This design was run with modified .lib files in place of the original ASAP7 PDK's. Gate delays, capacitances and power were changed (see the excerpt below), so these are not the results of the original ASAP7. The PDK's .lef, .gds and wire RC files are unchanged.

**src/rtl/comb_decim_combiner.sv**
```systemverilog
// Polyphase decimate-by-4 combiner: sums branches E1..E4 every fourth in_valid, rounds, reduces to OUT_W.
// Optional saturation via `COMB_DECIM_SAT_EN; otherwise the result wraps and sat_flag stays 0.
module comb_decim_combiner #(
    parameter int IN_W   = 17,
    parameter int OUT_W  = 16,
    parameter int SHIFT  = 2,
    parameter int WARMUP = 1
) (
    input  logic                    clk,
    input  logic                    rst,
    input  logic                    in_valid,
    input  logic signed [IN_W-1:0]  e1_in,
    input  logic signed [IN_W-1:0]  e2_in,
    input  logic signed [IN_W-1:0]  e3_in,
    input  logic signed [IN_W-1:0]  e4_in,
    input  logic                    out_ready,
    output logic signed [OUT_W-1:0] out_data,
    output logic                    out_valid,
    output logic                    overrun,
    output logic                    sat_flag
);

    localparam int SW = IN_W + 2;
    localparam int RW = SW + 1;
    localparam logic signed [RW-1:0] HALF = RW'(1) << (SHIFT - 1);

    typedef enum logic {FILL, RUN} state_t;

    logic [1:0]              phase_q, phase_d;
    logic signed [SW-1:0]    sum_q, sum_d;
    logic                    sum_vld_q, sum_vld_d;
    logic signed [OUT_W-1:0] res_q, res_d;
    logic                    res_sat_q, res_sat_d;
    logic                    res_vld_q, res_vld_d;
    state_t                  state_q, state_d;
    logic [3:0]              warm_q, warm_d;
    logic signed [OUT_W-1:0] data_q, data_d;
    logic                    valid_q, valid_d;
    logic                    ovr_q, ovr_d;
    logic                    sat_q, sat_d;

    logic                    decim;
    logic                    present;
    logic signed [RW-1:0]    rnd;
    logic signed [RW-1:0]    shifted;

    // Stage 1: phase tracking and branch sum on the decimation beat.
    always_comb begin
        decim     = in_valid && (phase_q == 2'd3);
        phase_d   = in_valid ? phase_q + 2'd1 : phase_q;
        sum_vld_d = decim;
        sum_d     = sum_q;
        if (decim) begin
            sum_d = {{2{e1_in[IN_W-1]}}, e1_in} + {{2{e2_in[IN_W-1]}}, e2_in}
                  + {{2{e3_in[IN_W-1]}}, e3_in} + {{2{e4_in[IN_W-1]}}, e4_in};
        end
    end

    // Stage 2: round half up (one guard bit keeps the +HALF from overflowing), then reduce.
    always_comb begin
        rnd       = {sum_q[SW-1], sum_q} + HALF;
        shifted   = rnd >>> SHIFT;
        res_vld_d = sum_vld_q;
        res_d     = res_q;
        res_sat_d = res_sat_q;
        if (sum_vld_q) begin
`ifdef COMB_DECIM_SAT_EN
            if (shifted > RW'((1 << (OUT_W - 1)) - 1)) begin
                res_d     = {1'b0, {(OUT_W-1){1'b1}}};
                res_sat_d = 1'b1;
            end else if (shifted < RW'(-(1 << (OUT_W - 1)))) begin
                res_d     = {1'b1, {(OUT_W-1){1'b0}}};
                res_sat_d = 1'b1;
            end else begin
                res_d     = OUT_W'(shifted);
                res_sat_d = 1'b0;
            end
`else
            res_d     = OUT_W'(shifted);
            res_sat_d = 1'b0;
`endif
        end
    end

    // Warm-up FSM: discard the first WARMUP results, then present everything.
    always_comb begin
        state_d = state_q;
        warm_d  = warm_q;
        present = 1'b0;
        case (state_q)
            FILL: begin
                if (warm_q == '0) begin
                    state_d = RUN;
                    present = res_vld_q;
                end else if (res_vld_q) begin
                    warm_d = warm_q - 4'd1;
                    if (warm_q == 4'd1) state_d = RUN;
                end
            end
            RUN:     present = res_vld_q;
            default: state_d = FILL;
        endcase
    end

    // Output register: a load wins over a concurrent transfer.
    always_comb begin
        data_d  = data_q;
        valid_d = valid_q;
        ovr_d   = ovr_q;
        sat_d   = sat_q;
        if (present) begin
            data_d  = res_q;
            valid_d = 1'b1;
            if (valid_q && !out_ready) ovr_d = 1'b1;
            if (res_sat_q) sat_d = 1'b1;
        end else if (valid_q && out_ready) begin
            valid_d = 1'b0;
        end
    end

    always_ff @(posedge clk or posedge rst) begin
        if (rst) begin
            phase_q   <= '0;
            sum_q     <= '0;
            sum_vld_q <= 1'b0;
            res_q     <= '0;
            res_sat_q <= 1'b0;
            res_vld_q <= 1'b0;
            state_q   <= FILL;
            warm_q    <= 4'(WARMUP);
            data_q    <= '0;
            valid_q   <= 1'b0;
            ovr_q     <= 1'b0;
            sat_q     <= 1'b0;
        end else begin
            phase_q   <= phase_d;
            sum_q     <= sum_d;
            sum_vld_q <= sum_vld_d;
            res_q     <= res_d;
            res_sat_q <= res_sat_d;
            res_vld_q <= res_vld_d;
            state_q   <= state_d;
            warm_q    <= warm_d;
            data_q    <= data_d;
            valid_q   <= valid_d;
            ovr_q     <= ovr_d;
            sat_q     <= sat_d;
        end
    end

    assign out_data  = data_q;
    assign out_valid = valid_q;
    assign overrun   = ovr_q;
    assign sat_flag  = sat_q;

endmodule

```
**config.mk**
```make
export PLATFORM = asap7
export DESIGN_NAME = comb_decim_combiner
export DESIGN_NICKNAME = d
export VERILOG_FILES = /design/src/rtl/comb_decim_combiner.sv
export SDC_FILE = /design/constraint.sdc
export NUM_CORES = 1
export LEC_CHECK = 0
export ABC_CLOCK_PERIOD_IN_PS = 1170
export BUFFER_PORTS_ARGS = -buffer_cell BUFx2_ASAP7_75t_R
export CAP_MARGIN = 20
export CORE_MARGIN = 1.2
export CORE_UTILIZATION = 25
export CORNER = TC
export DETAILED_ROUTE_END_ITERATION = 12
export GPL_TIMING_DRIVEN = 1
export PLACE_DENSITY = 0.54
export SYNTH_ARGS = -nofsm -noshare
export SYNTH_HDL_FRONTEND = slang
export SYNTH_SLANG_ARGS = --single-unit
export TC_NLDM_LIB_FILES = /design/modified/asap7sc7p5t_AO_RVT_TT_nldm_211120.lib /design/modified/asap7sc7p5t_INVBUF_RVT_TT_nldm_220122.lib /design/modified/asap7sc7p5t_OA_RVT_TT_nldm_211120.lib /design/modified/asap7sc7p5t_SIMPLE_RVT_TT_nldm_211120.lib /design/modified/asap7sc7p5t_SEQ_RVT_TT_nldm_220123.lib
```
**constraint.sdc**
```tcl
# times in ps, capacitances in fF
create_clock -name clk -period 1170 [get_ports clk]
set_clock_uncertainty 10 [all_clocks]
set_input_delay 175.5 -clock clk [delete_from_list [all_inputs] [get_ports clk]]
set_output_delay 175.5 -clock clk [all_outputs]
set_load 2 [all_outputs]
```
**asap7_excerpts/config.mk**
```make
# From asap7/config.mk (excerpt)
# The design's config.mk overrides what is set with ?=.
export DONT_USE_CELLS          = *x1p*_ASAP7* *xp*_ASAP7*
export DONT_USE_CELLS          += SDF* ICG*
export MIN_ROUTING_LAYER       ?= M2
export MIN_CLK_ROUTING_LAYER   ?= M4
export MAX_ROUTING_LAYER       ?= M7
```
**asap7_excerpts/tech.lef**
```lef
# From asap7/lef/asap7_tech_1x_201209.lef (excerpt)
LAYER M2
  TYPE ROUTING ;
  DIRECTION HORIZONTAL ;
  WIDTH 0.018 ;
  PITCH 0.045 0.036 ;
END M2
LAYER M3
  TYPE ROUTING ;
  DIRECTION VERTICAL ;
  PITCH 0.036 ;
  WIDTH 0.018 ;
END M3
LAYER M4
  TYPE ROUTING ;
  DIRECTION HORIZONTAL ;
  PITCH 0.048 ;
  WIDTH 0.024 ;
END M4
LAYER M5
  TYPE ROUTING ;
  DIRECTION VERTICAL ;
  PITCH 0.048 ;
  WIDTH 0.024 ;
END M5
LAYER M6
  TYPE ROUTING ;
  DIRECTION HORIZONTAL ;
  PITCH 0.064 ;
  WIDTH 0.032 ;
END M6
LAYER M7
  TYPE ROUTING ;
  DIRECTION VERTICAL ;
  PITCH 0.064 ;
  WIDTH 0.032 ;
  TYPE ROUTING ;
  DIRECTION VERTICAL ;
END M7
# From asap7/lef/asap7sc7p5t_28_R_1x_220121a.lef (excerpt)
SITE asap7sc7p5t
  CLASS CORE ;
  SIZE 0.054 BY 0.270 ;
END asap7sc7p5t
```
**asap7_excerpts/setRC.tcl**
```tcl
# From asap7/setRC.tcl (excerpt)
# kohm/um and fF/um, for estimates until the routed wires are extracted.
set_layer_rc -layer M2 -resistance 4.62311E-02 -capacitance 1.84542E-01
set_layer_rc -layer M3 -resistance 3.63251E-02 -capacitance 1.53955E-01
set_layer_rc -layer M4 -resistance 2.03083E-02 -capacitance 1.89434E-01
set_layer_rc -layer M5 -resistance 1.93005E-02 -capacitance 1.71593E-01
set_layer_rc -layer M6 -resistance 1.18619E-02 -capacitance 1.76146E-01
set_layer_rc -layer M7 -resistance 1.25311E-02 -capacitance 1.47030E-01
set_wire_rc -signal -resistance 3.23151E-02 -capacitance 1.73323E-01
set_wire_rc -clock -resistance 5.13971E-02 -capacitance 1.44549E-01
```
**asap7_excerpts/modified/cells.lib**
```liberty
/* modified .lib: these are not the original PDK's values */
/* An excerpt, not the whole library; the values are the modified ones that the flow read. It holds,
   for a selection of cell families, the type with the most total area after synthesis of run 1. It
   also covers part of the worst setup path after layout of run 1. Some of that path's arcs have
   their delay table, with only the index points near the path's slews and loads. Of an arc's
   conditions, only those that set its delay on the path are kept. Further tables are examples, with
   their first few index points only. All files have the units and conditions of the first.
   Everything else is left out. */
/* /design/modified/asap7sc7p5t_AO_RVT_TT_nldm_211120.lib (modified) */
library (asap7sc7p5t_AO_RVT_TT_nldm_211120) {
  delay_model : table_lookup;
  capacitive_load_unit (1,ff);
  leakage_power_unit : "1pW";
  time_unit : "1ps";
  voltage_unit : "1V";
  nom_voltage : 0.7;
  lu_table_template (delay_template_7x7_x1) {
    variable_1 : input_net_transition;
    variable_2 : total_output_net_capacitance;
  }
  cell (AO21x1_ASAP7_75t_R) {
    area : 0.08748;
    leakage_power () {
      value : 190.493;
    }
    pin (Y) {
      direction : output;
      function : "(A1 * A2) + (B)";
      timing () {
        related_pin : "A1";
        timing_sense : positive_unate;
        timing_type : combinational;
        cell_fall (delay_template_7x7_x1) {
          index_1 ("10, 20, 40, 80");
          index_2 ("0.72, 1.44, 2.88, 5.76");
          values ( \
            "27.0957, 30.9891, 37.7331, 50.1146", \
            "31.2669, 35.1452, 41.8932, 54.2964", \
            "38.2971, 42.3075, 49.1471, 61.5956", \
            "47.9045, 52.0847, 59.0378, 71.6306" \
          );
        }
      }
    }
    pin (A1) {
      direction : input;
      capacitance : 0.589387;
    }
    pin (A2) {
      direction : input;
      capacitance : 0.604221;
    }
    pin (B) {
      direction : input;
      capacitance : 0.604981;
    }
  }
}
/* /design/modified/asap7sc7p5t_INVBUF_RVT_TT_nldm_220122.lib (modified) */
library (asap7sc7p5t_INVBUF_RVT_TT_nldm_211120) {
  lu_table_template (delay_template_7x7_x1) {
    variable_1 : input_net_transition;
    variable_2 : total_output_net_capacitance;
  }
  cell (BUFx2_ASAP7_75t_R) {
    area : 0.0729;
    leakage_power () {
      value : 199.182;
    }
    pin (Y) {
      direction : output;
      function : "A";
      timing () {
        related_pin : "A";
        timing_sense : positive_unate;
        timing_type : combinational;
        cell_fall (delay_template_7x7_x1) {
          index_1 ("5, 10");
          index_2 ("1.44, 2.88");
          values ( \
            "32.1361, 37.4408", \
            "35.0685, 40.411" \
          );
        }
      }
    }
    pin (A) {
      direction : input;
      capacitance : 0.646478;
    }
  }
  cell (INVx1_ASAP7_75t_R) {
    area : 0.04374;
    leakage_power () {
      value : 79.8077;
    }
    pin (Y) {
      direction : output;
      function : "!A";
      timing () {
        related_pin : "A";
        timing_sense : negative_unate;
        timing_type : combinational;
        cell_rise (delay_template_7x7_x1) {
          index_1 ("40, 80");
          index_2 ("1.44, 2.88");
          values ( \
            "26.0802, 35.5775", \
            "35.4354, 48.8133" \
          );
        }
      }
    }
    pin (A) {
      direction : input;
      capacitance : 0.694319;
    }
  }
}
/* /design/modified/asap7sc7p5t_OA_RVT_TT_nldm_211120.lib (modified) */
library (asap7sc7p5t_OA_RVT_TT_nldm_211120) {
  lu_table_template (delay_template_7x7_x1) {
    variable_1 : input_net_transition;
    variable_2 : total_output_net_capacitance;
  }
  power_lut_template (power_template_7x7_x1) {
    variable_1 : input_transition_time;
    variable_2 : total_output_net_capacitance;
  }
  cell (OA21x2_ASAP7_75t_R) {
    area : 0.10206;
    leakage_power () {
      value : 227.612;
    }
    pin (Y) {
      direction : output;
      function : "(A1 * B) + (A2 * B)";
      timing () {
        related_pin : "A2";
        timing_sense : positive_unate;
        timing_type : combinational;
        cell_rise (delay_template_7x7_x1) {
          index_1 ("10, 20, 40");
          index_2 ("1.44, 2.88");
          values ( \
            "22.6177, 26.4017", \
            "25.8339, 29.6526", \
            "31.3716, 35.2426" \
          );
        }
      }
      internal_power () {
        related_pin : "B";
        when : "(!A1 * A2)";
        rise_power (power_template_7x7_x1) {
          index_1 ("5, 10, 20");
          index_2 ("1.44, 2.88");
          values ( \
            "0.269462, 0.282484", \
            "0.263718, 0.276347", \
            "0.257226, 0.263072" \
          );
        }
      }
    }
    pin (A1) {
      direction : input;
      capacitance : 0.626793;
    }
    pin (A2) {
      direction : input;
      capacitance : 0.660927;
    }
    pin (B) {
      direction : input;
      capacitance : 0.647099;
    }
  }
}
/* /design/modified/asap7sc7p5t_SIMPLE_RVT_TT_nldm_211120.lib (modified) */
library (asap7sc7p5t_SIMPLE_RVT_TT_nldm_211120) {
  lu_table_template (delay_template_7x7_x1) {
    variable_1 : input_net_transition;
    variable_2 : total_output_net_capacitance;
  }
  power_lut_template (power_template_7x7_x1) {
    variable_1 : input_transition_time;
    variable_2 : total_output_net_capacitance;
  }
  cell (AND3x1_ASAP7_75t_R) {
    area : 0.08748;
    leakage_power () {
      value : 201.52;
    }
    pin (Y) {
      direction : output;
      function : "(A * B * C)";
      timing () {
        related_pin : "A";
        timing_sense : positive_unate;
        timing_type : combinational;
        cell_rise (delay_template_7x7_x1) {
          index_1 ("5, 10, 20");
          index_2 ("0.72, 1.44");
          values ( \
            "38.7687, 45.4635", \
            "41.0622, 47.8408", \
            "46.1352, 52.7189" \
          );
        }
      }
    }
    pin (A) {
      direction : input;
      capacitance : 0.631038;
    }
    pin (B) {
      direction : input;
      capacitance : 0.591726;
    }
    pin (C) {
      direction : input;
      capacitance : 0.59095;
    }
  }
  cell (FAx1_ASAP7_75t_R) {
    area : 0.20412;
    leakage_power () {
      value : 570.788;
    }
    pin (CON) {
      direction : output;
      function : "(!A * !B) + (!A * !CI) + (!B * !CI)";
      internal_power () {
        related_pin : "CI";
        when : "(!A * B)";
        rise_power (power_template_7x7_x1) {
          index_1 ("5, 10, 20");
          index_2 ("0.72, 1.44, 2.88");
          values ( \
            "0.244364, 0.245313, 0.246212", \
            "0.242636, 0.243471, 0.244577", \
            "0.237362, 0.239895, 0.241462" \
          );
        }
      }
    }
    pin (SN) {
      direction : output;
      function : "(A * B * !CI) + (A * !B * CI) + (!A * B * CI) + (!A * !B * !CI)";
      timing () {
        related_pin : "CI";
        timing_sense : non_unate;
        timing_type : combinational;
        cell_fall (delay_template_7x7_x1) {
          index_1 ("20, 40");
          index_2 ("1.44, 2.88, 5.76");
          values ( \
            "95.1743, 143.113, 236.71", \
            "106.063, 153.941, 247.223" \
          );
        }
      }
    }
    pin (A) {
      direction : input;
      capacitance : 2.48467;
    }
    pin (B) {
      direction : input;
      capacitance : 2.71553;
    }
    pin (CI) {
      direction : input;
      capacitance : 2.03247;
    }
  }
  cell (NAND2x1_ASAP7_75t_R) {
    area : 0.08748;
    leakage_power () {
      value : 219.878;
    }
    pin (Y) {
      direction : output;
      function : "(!A) + (!B)";
      timing () {
        related_pin : "A";
        timing_sense : negative_unate;
        timing_type : combinational;
        cell_rise (delay_template_7x7_x1) {
          index_1 ("5, 10, 20");
          index_2 ("0.72, 1.44, 2.88");
          values ( \
            "13.6978, 17.6105, 25.2421", \
            "15.9621, 20.0033, 27.6094", \
            "20.7909, 24.7559, 32.4563" \
          );
        }
      }
    }
    pin (A) {
      direction : input;
      capacitance : 0.960478;
    }
    pin (B) {
      direction : input;
      capacitance : 0.960621;
    }
  }
  cell (NOR2x1_ASAP7_75t_R) {
    area : 0.08748;
    leakage_power () {
      value : 132.121;
    }
    pin (Y) {
      direction : output;
      function : "(!A * !B)";
      timing () {
        related_pin : "A";
        timing_sense : negative_unate;
        timing_type : combinational;
        cell_rise (delay_template_7x7_x1) {
          index_1 ("5, 10, 20");
          index_2 ("0.72, 1.44");
          values ( \
            "11.7751, 15.3347", \
            "13.6828, 17.2705", \
            "16.7116, 20.7038" \
          );
        }
      }
    }
    pin (A) {
      direction : input;
      capacitance : 1.02139;
    }
    pin (B) {
      direction : input;
      capacitance : 1.03752;
    }
  }
  cell (OR2x2_ASAP7_75t_R) {
    area : 0.08748;
    leakage_power () {
      value : 265.829;
    }
    pin (Y) {
      direction : output;
      function : "(A) + (B)";
      timing () {
        related_pin : "A";
        timing_sense : positive_unate;
        timing_type : combinational;
        cell_rise (delay_template_7x7_x1) {
          index_1 ("5, 10, 20");
          index_2 ("1.44, 2.88");
          values ( \
            "19.9984, 23.645", \
            "21.9053, 25.569", \
            "25.545, 29.1615" \
          );
        }
      }
    }
    pin (A) {
      direction : input;
      capacitance : 0.547254;
    }
    pin (B) {
      direction : input;
      capacitance : 0.562425;
    }
  }
  cell (TIEHIx1_ASAP7_75t_R) {
    area : 0.04374;
    leakage_power () {
      value : 1.17496;
    }
    pin (H) {
      direction : output;
      function : "1";
    }
  }
  cell (XNOR2x2_ASAP7_75t_R) {
    area : 0.16038;
    leakage_power () {
      value : 333.517;
    }
    pin (Y) {
      direction : output;
      function : "(A * B) + (!A * !B)";
      timing () {
        related_pin : "B";
        timing_sense : negative_unate;
        timing_type : combinational;
        when : "!A";
        cell_rise (delay_template_7x7_x1) {
          index_1 ("20, 40, 80");
          index_2 ("1.44, 2.88");
          values ( \
            "52.3555, 57.6438", \
            "60.2704, 65.5539", \
            "71.2098, 76.5051" \
          );
        }
      }
    }
    pin (A) {
      direction : input;
      capacitance : 1.30336;
    }
    pin (B) {
      direction : input;
      capacitance : 1.26007;
    }
  }
}
/* /design/modified/asap7sc7p5t_SEQ_RVT_TT_nldm_220123.lib (modified) */
library (asap7sc7p5t_SEQ_RVT_TT_nldm_220123) {
  lu_table_template (delay_template_7x7) {
    variable_1 : input_net_transition;
    variable_2 : total_output_net_capacitance;
  }
  power_lut_template (passive_power_template_7x1) {
    variable_1 : input_transition_time;
  }
  cell (DFFASRHQNx1_ASAP7_75t_R) {
    area : 0.37908;
    leakage_power () {
      value : 476.116;
    }
    pin (QN) {
      direction : output;
      function : "IQN";
      timing () {
        related_pin : "CLK";
        timing_sense : non_unate;
        timing_type : rising_edge;
        cell_rise (delay_template_7x7) {
          index_1 ("5, 10");
          index_2 ("0.72, 1.44");
          values ( \
            "74.8776, 82.45", \
            "77.3956, 84.9656" \
          );
        }
      }
    }
    pin (CLK) {
      direction : input;
      capacitance : 0.541592;
      internal_power () {
        when : "(!D * !RESETN * !SETN * !QN)";
        rise_power (passive_power_template_7x1) {
          index_1 ("5, 10, 20");
          values ( \
            "0.437903, 0.433137, 0.425134" \
          );
        }
      }
    }
    pin (D) {
      direction : input;
      capacitance : 0.657164;
    }
    pin (RESETN) {
      direction : input;
      capacitance : 0.865554;
    }
    pin (SETN) {
      direction : input;
      capacitance : 1.26296;
    }
    ff (IQN,IQNN) {
      clear : "!SETN";
      clocked_on : "CLK";
      next_state : "!D";
      preset : "!RESETN";
    }
  }
}
```
(results with the modified .lib)
==> Use of the excerpt's cells after synthesis of run 1 <==
{ "synth_cell_usage": {"columns": ["lib_cell", "n", "area_um2"], "rows": [
  ["DFFASRHQNx1", 60, 22.745],
  ["FAx1", 34, 6.940],
  ["OA21x2", 49, 5.001],
  ["NAND2x1", 49, 4.287],
  ["XNOR2x2", 23, 3.689],
  ["INVx1", 84, 3.674],
  ["AO21x1", 18, 1.575],
  ["OR2x2", 14, 1.225],
  ["AND3x1", 13, 1.137],
  ["BUFx2", 11, 0.802],
  ["NOR2x1", 7, 0.612],
  ["TIEHIx1", 1, 0.044],
  ["types not in the excerpt (19)", 87, 11.110],
  ["all cells", 450, 62.840]
]} }

==> Cell delays on the worst setup path of the routed design of run 1 <==
Extracted parasitics: loads include the wires, and delays are computed at the effective capacitance, not at the whole load.
{ "layout_path_start": {"kind": "input port to flip-flop", "port_arrival_ps": 175.5} }
{ "layout_path_arcs": {"columns": ["lib_cell", "pins", "edge_in_out", "wire_delay_in_ps", "input_transition_ps", "output_load_fF", "arc_delay_ps", "out_arrival_ps"], "rows": [
  ["BUFx2", "A->Y", "fall->fall", 0.0, 0.2, 2.74, 34.0, 209.5],
  ["FAx1", "B->CON", "fall->rise", 0.2, 24.5, 0.77, 47.0, 256.7],
  ["FAx1", "CON->SN", "rise->fall", 0.0, 62.5, 0.73, 37.3, 294.0],
  ["INVx1", "A->Y", "fall->rise", 0.1, 47.1, 2.06, 32.1, 326.1],
  ["FAx1", "CI->SN", "rise->fall", 0.1, 38.0, 4.28, 197.1, 523.3],
  ["FAx1", "B->CON", "fall->rise", 0.4, 221.0, 2.24, 145.1, 668.8],
  ["INVx1", "A->Y", "rise->fall", 0.1, 174.0, 1.67, 43.1, 712.0],
  ["AO221x1", "B2->Y", "fall->fall", 0.1, 54.3, 1.15, 54.7, 766.8],
  ["AO21x1", "A1->Y", "fall->fall", 0.1, 25.7, 1.45, 37.1, 804.1],
  ["AO21x1", "A1->Y", "fall->fall", 0.2, 19.2, 3.07, 42.2, 846.5],
  ["AO221x1", "B2->Y", "fall->fall", 0.4, 33.6, 3.06, 58.4, 905.3],
  ["XNOR2x2", "B->Y", "fall->rise", 0.3, 36.4, 0.71, 56.1, 961.7],
  ["OA21x2", "A2->Y", "rise->rise", 0.0, 16.1, 0.71, 22.6, 984.4]
]} }
{ "layout_capture": {"t_arrival_ps": 984.4, "required_ps": 1251.0, "setup_slack_ps": 266.6} }

(results with the modified .lib)
==> key figures, run 1 <==
Status
  – Status: finished, final reports clean

Power and ir drop
  – Sequential fraction of design power: 0.365
  – Pwr Density: 6583 nW/um^2
  – Leakage power: 0.08108 uW
  – Sw Ratio: 0.2893
  – Internal Power: 359.3 uW
  – Clock power share: 0.125
  – P_sw: 146.3 uW
  – Part of the power in combinational logic: 0.510
  – VDD IR max: 1749 uV

Detailed routing
  – Wirelength per Cell: 1.479 um
  – Initial DRC count: 39
  – DRC: 0
  – Antenna viol nets, final: 0
  – Vias per inst: 5.577
  – Final WL: 1.071 mm
  – Drt first pass iters: 3
  – DR vias: 4,038

Clock network
  – CTS tree: built
  – Worst-Skew Late Latency: 119 ps
  – CTS buffer count: 9
  – Clk buf depth: 2
  – Resized cells post-CTS: 0
  – Post-CTS Hold Fix Bufs: 0
  – H-tree Lvls: 3
  – Worst-path clk slew: 38 ps
  – Clk sinks: 60
  – CTS root buffer: BUFx4
  – Post-CTS setup buffer count: 0

Final layout
  – Layout filler cell count: 1,201
  – Final Cell Area: 76.82 um^2
  – Area growth syn-to-layout: 22.25%
  – Post-layout nets: 709
  – N_diodes: 0
  – Share of cells above drive strength 1: 0.4095

Critical path
  – Crit-path max FO: 4
  – Worst Path Arrival: 984 ps
  – Critical path's slowest cell: FAx1
  – Most used cell, CP: FAx1
  – Critical Path Source: e2_in[2]
  – Setup CP Type: input port to register
  – Crit end category: register
  – Worst reg2reg startpoint: phase_q[0]$_DFFE_PP0P_
  – CP required: 1251 ps
  – Type of origin of the critical path: input port
  – Crit-path cells: BUFx2 -> FAx1 -> INVx1 -> FAx1 -> FAx1 -> INVx1 -> AO221x1 -> AO21x1 -> AO21x1 -> AO221x1 -> XNOR2x2 -> OA21x2
  – Max incr delay on CP: 197 ps

Floorplanning
  – DIE AREA: 333.2 um^2
  – Die Ht: 18.25 um
  – IO Pins: 91
  – Die X: 18.25 um
  – Core Region: 246.9 um^2
  – Starting density of the core: 0.2545
  – Site Rows: 58

Placed design
  – Cell Area, Placed: 74.96 um^2
  – Port bufs: 89
  – DPL Wire Length: 885.9 um
  – Routability cong.: 0.5190

Logic synthesis
  – Commonest cells post-synth: INVx1 (84), DFFASRHQNx1 (60), NAND2x1 (49), OA21x2 (49), FAx1 (34)
  – Largest cells by area after synthesis: DFFASRHQNx1 (36%), FAx1 (11%), OA21x2 (8.0%)
  – Avg Cell Area, Syn: 0.1396 um^2
  – Top cell type's share of synthesized area: 0.3619
  – Synth warn: 1
  – Syn Std Cell Area: 62.84 um^2
  – Most frequent cell after synthesis: INVx1
  – Seq cells post-synth: 60
  – Register area share after synthesis: 0.3619
  – Post-synth top flop: DFFASRHQNx1
  – Cell count after synthesis: 450
  – Post-synth top area cell: DFFASRHQNx1
  – Synth async-reset ratio: 1.000
  – Unique masters post-synth: 31

Timing
  – Max_slew headroom: 0.1425
  – Achievable clock frequency: 1107 MHz
  – Hold slack: 64.17 ps
  – Tightest Pin Transition: 274.4 ps
  – RSZ-0062 raised after global routing: no
  – Fin crit share: 0.7722
  – Hold Vio Cnt, Final: 0
  – Post-layout min period: 903.4 ps
  – Final Setup Violations: 0
  – Slew Viols, Final: 0
  – TNS Setup: 0 ps

Global route
  – GRT Resource Usage Total: 0.04069
  – Largest net degree at the start of global routing: 33
  – First-pass GRT wire length: 1.824 mm
  – Vias in the first global route: 3,941
  – GR Overflow Total: 0

Hold path
  – Worst Hold Class: input port to asynchronous set/reset pin

Flow run
  – Max-cap violations: 0
[cell usage in the layout, fill, tap and decap left out, drive strengths merged]
cell type  netlist  routed
TIELO            1       1
OA31             2       2
NOR3             1       1
OA21            49      49
OA211            1       1
AND2             8       8
MAJ             16      16
OAI21            9       9
XNOR2           23      23
AOI211           1       1
OR4              5       5
OR5              1       1
AO221            4       4
AO22             1       1
OR2             14      14
DFFASRHQN       60      60
AND4             3       3
NAND2           49      49
AND3            13      13
BUF             11     110
AO21            19      19
TIEHI            1      60
NOR2             7       7
OA22             2       2
AOI21            3       3
FA              34      34
OR3              8       8
INV             84      84
XOR2            20      20
[final cells by class]
| class | instances | area (um^2) | share of cell area |
|---|---|---|---|
| repair buffers | 94 | 6.926 | 0.09015 |
| tie cells | 61 | 2.668 | 0.03473 |
| inverters | 84 | 3.703 | 0.04821 |
| multi-input cells | 293 | 35.53 | 0.4625 |
| well taps | 116 | 3.383 | 0.04403 |
| clock buffers | 16 | 1.866 | 0.02429 |
| flip-flops and latches | 60 | 22.74 | 0.2961 |
[kinds of logic (layout without fill, tap and decap cells)]
logic type | after synthesis | in the layout | share of synthesized area
simple gates | 109 | 109 | 0.1557
flops | 60 | 60 | 0.3619
xor+xnor | 43 | 43 | 0.1097
other cells | 2 | 61 | 0.001392
compound gates | 91 | 91 | 0.1561
fa+ha+maj | 50 | 50 | 0.1439
buf+inv | 95 | 194 | 0.07123
[sequential cells by signal, indices dropped and copies added, names as in the netlist]
signal / flops
out_data: 16
out_valid: 1
overrun: 1
phase_q: 2
res_q: 16
res_vld_d: 1
res_vld_q: 1
state_q: 1
sum_q: 17
warm_q: 4
[worst max-delay path: cells and delay by family]
family	cells	cell delay, ps
adder cells (fa/ha/maj)	3	426
AO/OA/AOI/OAI	5	215
XOR/XNOR	1	56
buffers and inverters	3	109
[layer usage]
| metal | GRT usage | routed length, um | up-vias |
|---|---|---|---|
| M5 | 0.01926 | 51 | 0 |
| M2 | 0.09516 | 460 | 2251 |
| M7 | 0 | 0 | - |
| M6 | 0 | 0 | 0 |
| M1 | - | - | 1596 |
| M3 | 0.07220 | 478 | 144 |
| M4 | 0.01459 | 81 | 47 |
[per-stage QoR]
| stage | setup slack [ps] | instances | total power (uW) | utilization |
|---|---|---|---|---|
| 6_report | 266.6 | 724 | 505.8 | 0.3111 |
| 5_1_grt | 233.7 | 724 | 523.2 | 0.3111 |
| 2_1_floorplan | 235.7 | 509 | 413.6 | - |
| 3_5_place_dp | 134.4 | 708 | 449.6 | 0.3036 |
| 3_3_place_gp | 140.0 | 708 | 448.4 | 0.3036 |
| 4_1_cts | 263.6 | 724 | 509.9 | 0.3111 |
[power groups by stage]
stage               Combinational [uW]  Clock (uW)  Sequential [uW]
finish                             258        63.2              185
global route                       270        65.9              187
CTS                                261        63.9              185
detailed placement                 260           0              189
global placement                   260           0              189
floorplan                          226           0              187
[path summary, 6_finish.rpt]
kind,to,slack [ps],cells after the start
worst max-delay path,sum_q[13]$_DFFE_PP0P_,267,12
worst max register to register,sum_q[14]$_DFFE_PP0P_,608,7
min in group clk,out_valid$_DFFE_PP0P_,77,3
max in group asynchronous,sum_q[14]$_DFFE_PP0P_,902,3
worst min-delay path,out_data[12]$_DFFE_PP0P_,64,2
worst min register to register,out_data[14]$_DFFE_PP0P_,78,2
No activity file was read; power rests on OpenSTA's default activity.
==> inputs of run 2 (changes only) <==
ABC_AREA = 1   (was not set)
ABC_CLOCK_PERIOD_IN_PS = 789   (was 1170)
PLACE_DENSITY = 0.55   (was 0.54)
clock period = 789 ps   (was 1170 ps; I/O delays follow)
(results with the modified .lib)
==> run 2 against run 1 <==
Total power up 35%. Cell count up 11%. Design area up 4.7%. Clock power up 33%. Largest power group unchanged. Critical endpoint is now sum_q[11]$_DFFE_PP0P_. Critical path depth up 2. Non-clock buffer count up 4.
==> key figures, run 2 <==
Status
  – Status: finished, final reports clean

Placed design
  – Dpl ws: -100.2 ps
  – Port bufs: 89
  – Routability cong.: 0.5224
  – Cell Area, Placed: 78.76 um^2
  – DPL Wire Length: 931.6 um

Detailed routing
  – M3 routed WL: 461 um
  – Vias per inst: 5.211
  – WL M4: 84 um
  – Drt first pass iters: 3
  – DRC: 0
  – Final WL: 1.078 mm
  – Wirelength per Cell: 1.339 um
  – Top layer in use: M5
  – Antenna viol nets, final: 0
  – DR vias: 4,195
  – Initial DRC count: 101
  – WL M2: 457 um

Final layout
  – N_diodes: 0
  – Layout filler cell count: 1,264
  – Commonest non-fill, non-tap cell in the layout: INVx1
  – Area growth syn-to-layout: 21.44%
  – Post-layout nets: 788
  – Largest register FFs: 17
  – Register Area: 22.74 um^2
  – Final Cell Area: 80.44 um^2
  – Area of the multi-input gates: 37.03 um^2
  – Share of cells above drive strength 1: 0.2518
  – Most frequent cells in the layout: INVx1 (119), BUFx2 (91), NOR2x1 (78), DFFASRHQNx1 (60), TIEHIx1 (60)
  – Top reg by flops: sum_q

Global route
  – GR Overflow Total: 0
  – First-pass GRT wire length: 1.902 mm
  – Vias in the first global route: 4,335
  – GRT Resource Usage Total: 0.04105
  – Largest net degree at the start of global routing: 61

Timing
  – TNS Setup: 0 ps
  – Achievable clock frequency: 1327 MHz
  – RSZ-0062 raised after global routing: no
  – Final Setup Violations: 0
  – Max_slew headroom: 0.1789
  – Tightest Pin Transition: 262.7 ps
  – Fin worst setup slack: 35.24 ps
  – Slew Viols, Final: 0
  – Post-layout min period: 753.8 ps
  – Fin crit share: 0.9553
  – Hold Vio Cnt, Final: 0

Floorplanning
  – Starting density of the core: 0.2567
  – Die Ht: 18.68 um
  – DIE AREA: 348.8 um^2
  – Site Rows: 59
  – IO Pins: 91
  – Die X: 18.68 um
  – Core Region: 258.1 um^2

Power and ir drop
  – Final Power: 683.4 uW
  – VDD IR max: 2651 uV
  – Leakage power: 0.07866 uW
  – Pwr Density: 8497 nW/um^2

Logic synthesis
  – Largest cells by area after synthesis: DFFASRHQNx1 (34%), FAx1 (10%), NOR2x1 (10%)
  – Synth async-reset ratio: 1.000
  – Register area share after synthesis: 0.3434
  – Avg Cell Area, Syn: 0.1264 um^2
  – Syn Std Cell Area: 66.24 um^2
  – Seq cells post-synth: 60
  – Post-synth top area cell: DFFASRHQNx1
  – Commonest cells post-synth: INVx1 (122), NOR2x1 (78), DFFASRHQNx1 (60)
  – Synth warn: 1
  – Cell count after synthesis: 524
  – Top cell type's share of synthesized area: 0.3434
  – Unique masters post-synth: 34
  – Most frequent cell after synthesis: INVx1
  – Post-synth top flop: DFFASRHQNx1

Clock network
  – CTS root buffer: BUFx4
  – CTS buffer count: 9
  – Clk buf depth: 2
  – Resized cells post-CTS: 0
  – Worst-path clk slew: 38 ps
  – Worst-Skew Late Latency: 122 ps
  – H-tree Lvls: 3
  – Post-CTS Hold Fix Bufs: 0
  – Post-CTS setup buffer count: 0
  – CTS tree: built
  – Clk sinks: 60

Critical path
  – Crit-path max FO: 3
  – Most used cell, CP: FAx1
  – Flop-to-flop setup slack: 300 ps
  – CP required: 870 ps
  – Worst path bufs/invs: 4
  – CP top delay family: adder cells
  – Setup CP Type: input port to register
  – Type of origin of the critical path: input port
  – Max incr delay on CP: 157 ps
  – Critical path's slowest cell: FAx1
  – Crit end category: register
  – Crit-path cells: BUFx2 -> FAx1 -> FAx1 -> AND3x1 -> INVx2 -> FAx1 -> INVx1 -> NOR2x1 -> OAI21x1 -> INVx1 -> AOI21x1 -> OAI21x1 -> XOR2x2 -> AO21x1
  – Worst Path Arrival: 834 ps

Hold path
  – Worst Hold Class: input port to register

Flow run
  – Max-cap violations: 0
run 2: changes by cell type in the layout (fill, tap and decap cells not counted), moves of 8 or more:
cell	before	now
AND3x1	13	3
AO21x1	18	48
AOI21x1	3	11
INVx1	83	119
MAJx2	16	1
NAND2x1	49	38
NOR2x1	7	78
OA21x2	49	14
OAI21x1	9	36
OR2x2	14	6
OR3x1	8	16
XNOR2x2	23	9
XOR2x2	20	8
run 2: path summary, 6_finish.rpt:
kind / from / end / cells after the start
worst max-delay path: e1_in[1] / sum_q[11]$_DFFE_PP0P_ / 14
worst min-delay path: out_ready / out_valid$_DFFE_PP0P_ / 3
worst max register to register: sum_q[2]$_DFFE_PP0P_ / res_q[15]$_DFFE_PP0P_ / 8
worst min register to register: res_q[1]$_DFFE_PP0P_ / res_q[1]$_DFFE_PP0P_ / 1
max in group asynchronous: rst / warm_q[0]$_DFFE_PP1P_ / 2
min in group asynchronous: rst / warm_q[2]$_DFFE_PP0P_ / 2
run 2: cell type report:
| class | instances | share of cell area |
|---|---|---|
| Clock inverter | 3 | 0.002900 |
| Sequential cell | 60 | 0.2828 |
| Clock buffer | 13 | 0.01794 |
| Inverter | 125 | 0.06960 |
| Multi-Input combinational cell | 327 | 0.4604 |
| Tie cell | 61 | 0.03317 |
| Timing Repair Buffer | 98 | 0.09045 |
| Tap cell | 118 | 0.04278 |
run 2: per-layer routing:
| metal | global-route usage | up-vias |
|---|---|---|
| M7 | 0 | - |
| M6 | 0 | 0 |
| M5 | 0.02131 | 0 |
| M4 | 0.01621 | 52 |
| M3 | 0.07251 | 141 |
| M2 | 0.09378 | 2230 |
| M1 | - | 1772 |
run 2: kinds of logic after synthesis:
logic type	share of synthesized area
adder cells (fa/ha/maj)	0.1068
other	0.001321
AND/OR/NAND/NOR	0.2285
XOR/XNOR	0.04116
flip-flops	0.3434
buffers and inverters	0.09619
AO/OA/AOI/OAI	0.1827
run 2: stage by stage:
stage	util	hold WS, ps	instances
3_3_place_gp	0.3052	74.52	789
2_1_floorplan	-	70.70	583
6_report	0.3117	21.11	805
3_5_place_dp	0.3052	74.80	789
5_1_grt	0.3117	16.98	805
4_1_cts	0.3117	17.41	805
run 2: report_power, final:
part           internal (uW)  switching [uW]  leakage, uW
registers                223            36.7       0.0164
clock network           46.7            37.2      0.00296
logic                    171             168       0.0593
run 2: worst reg2reg max path: stages (launching register included):
cell and delay (ps):
DFFASRHQNx1 135, NOR3x2 55, NAND3x2 50, NOR3x2 39, NAND3x2 56, NOR3x1 47
NAND3x1 33, NAND2x1 19, OAI21x1 15
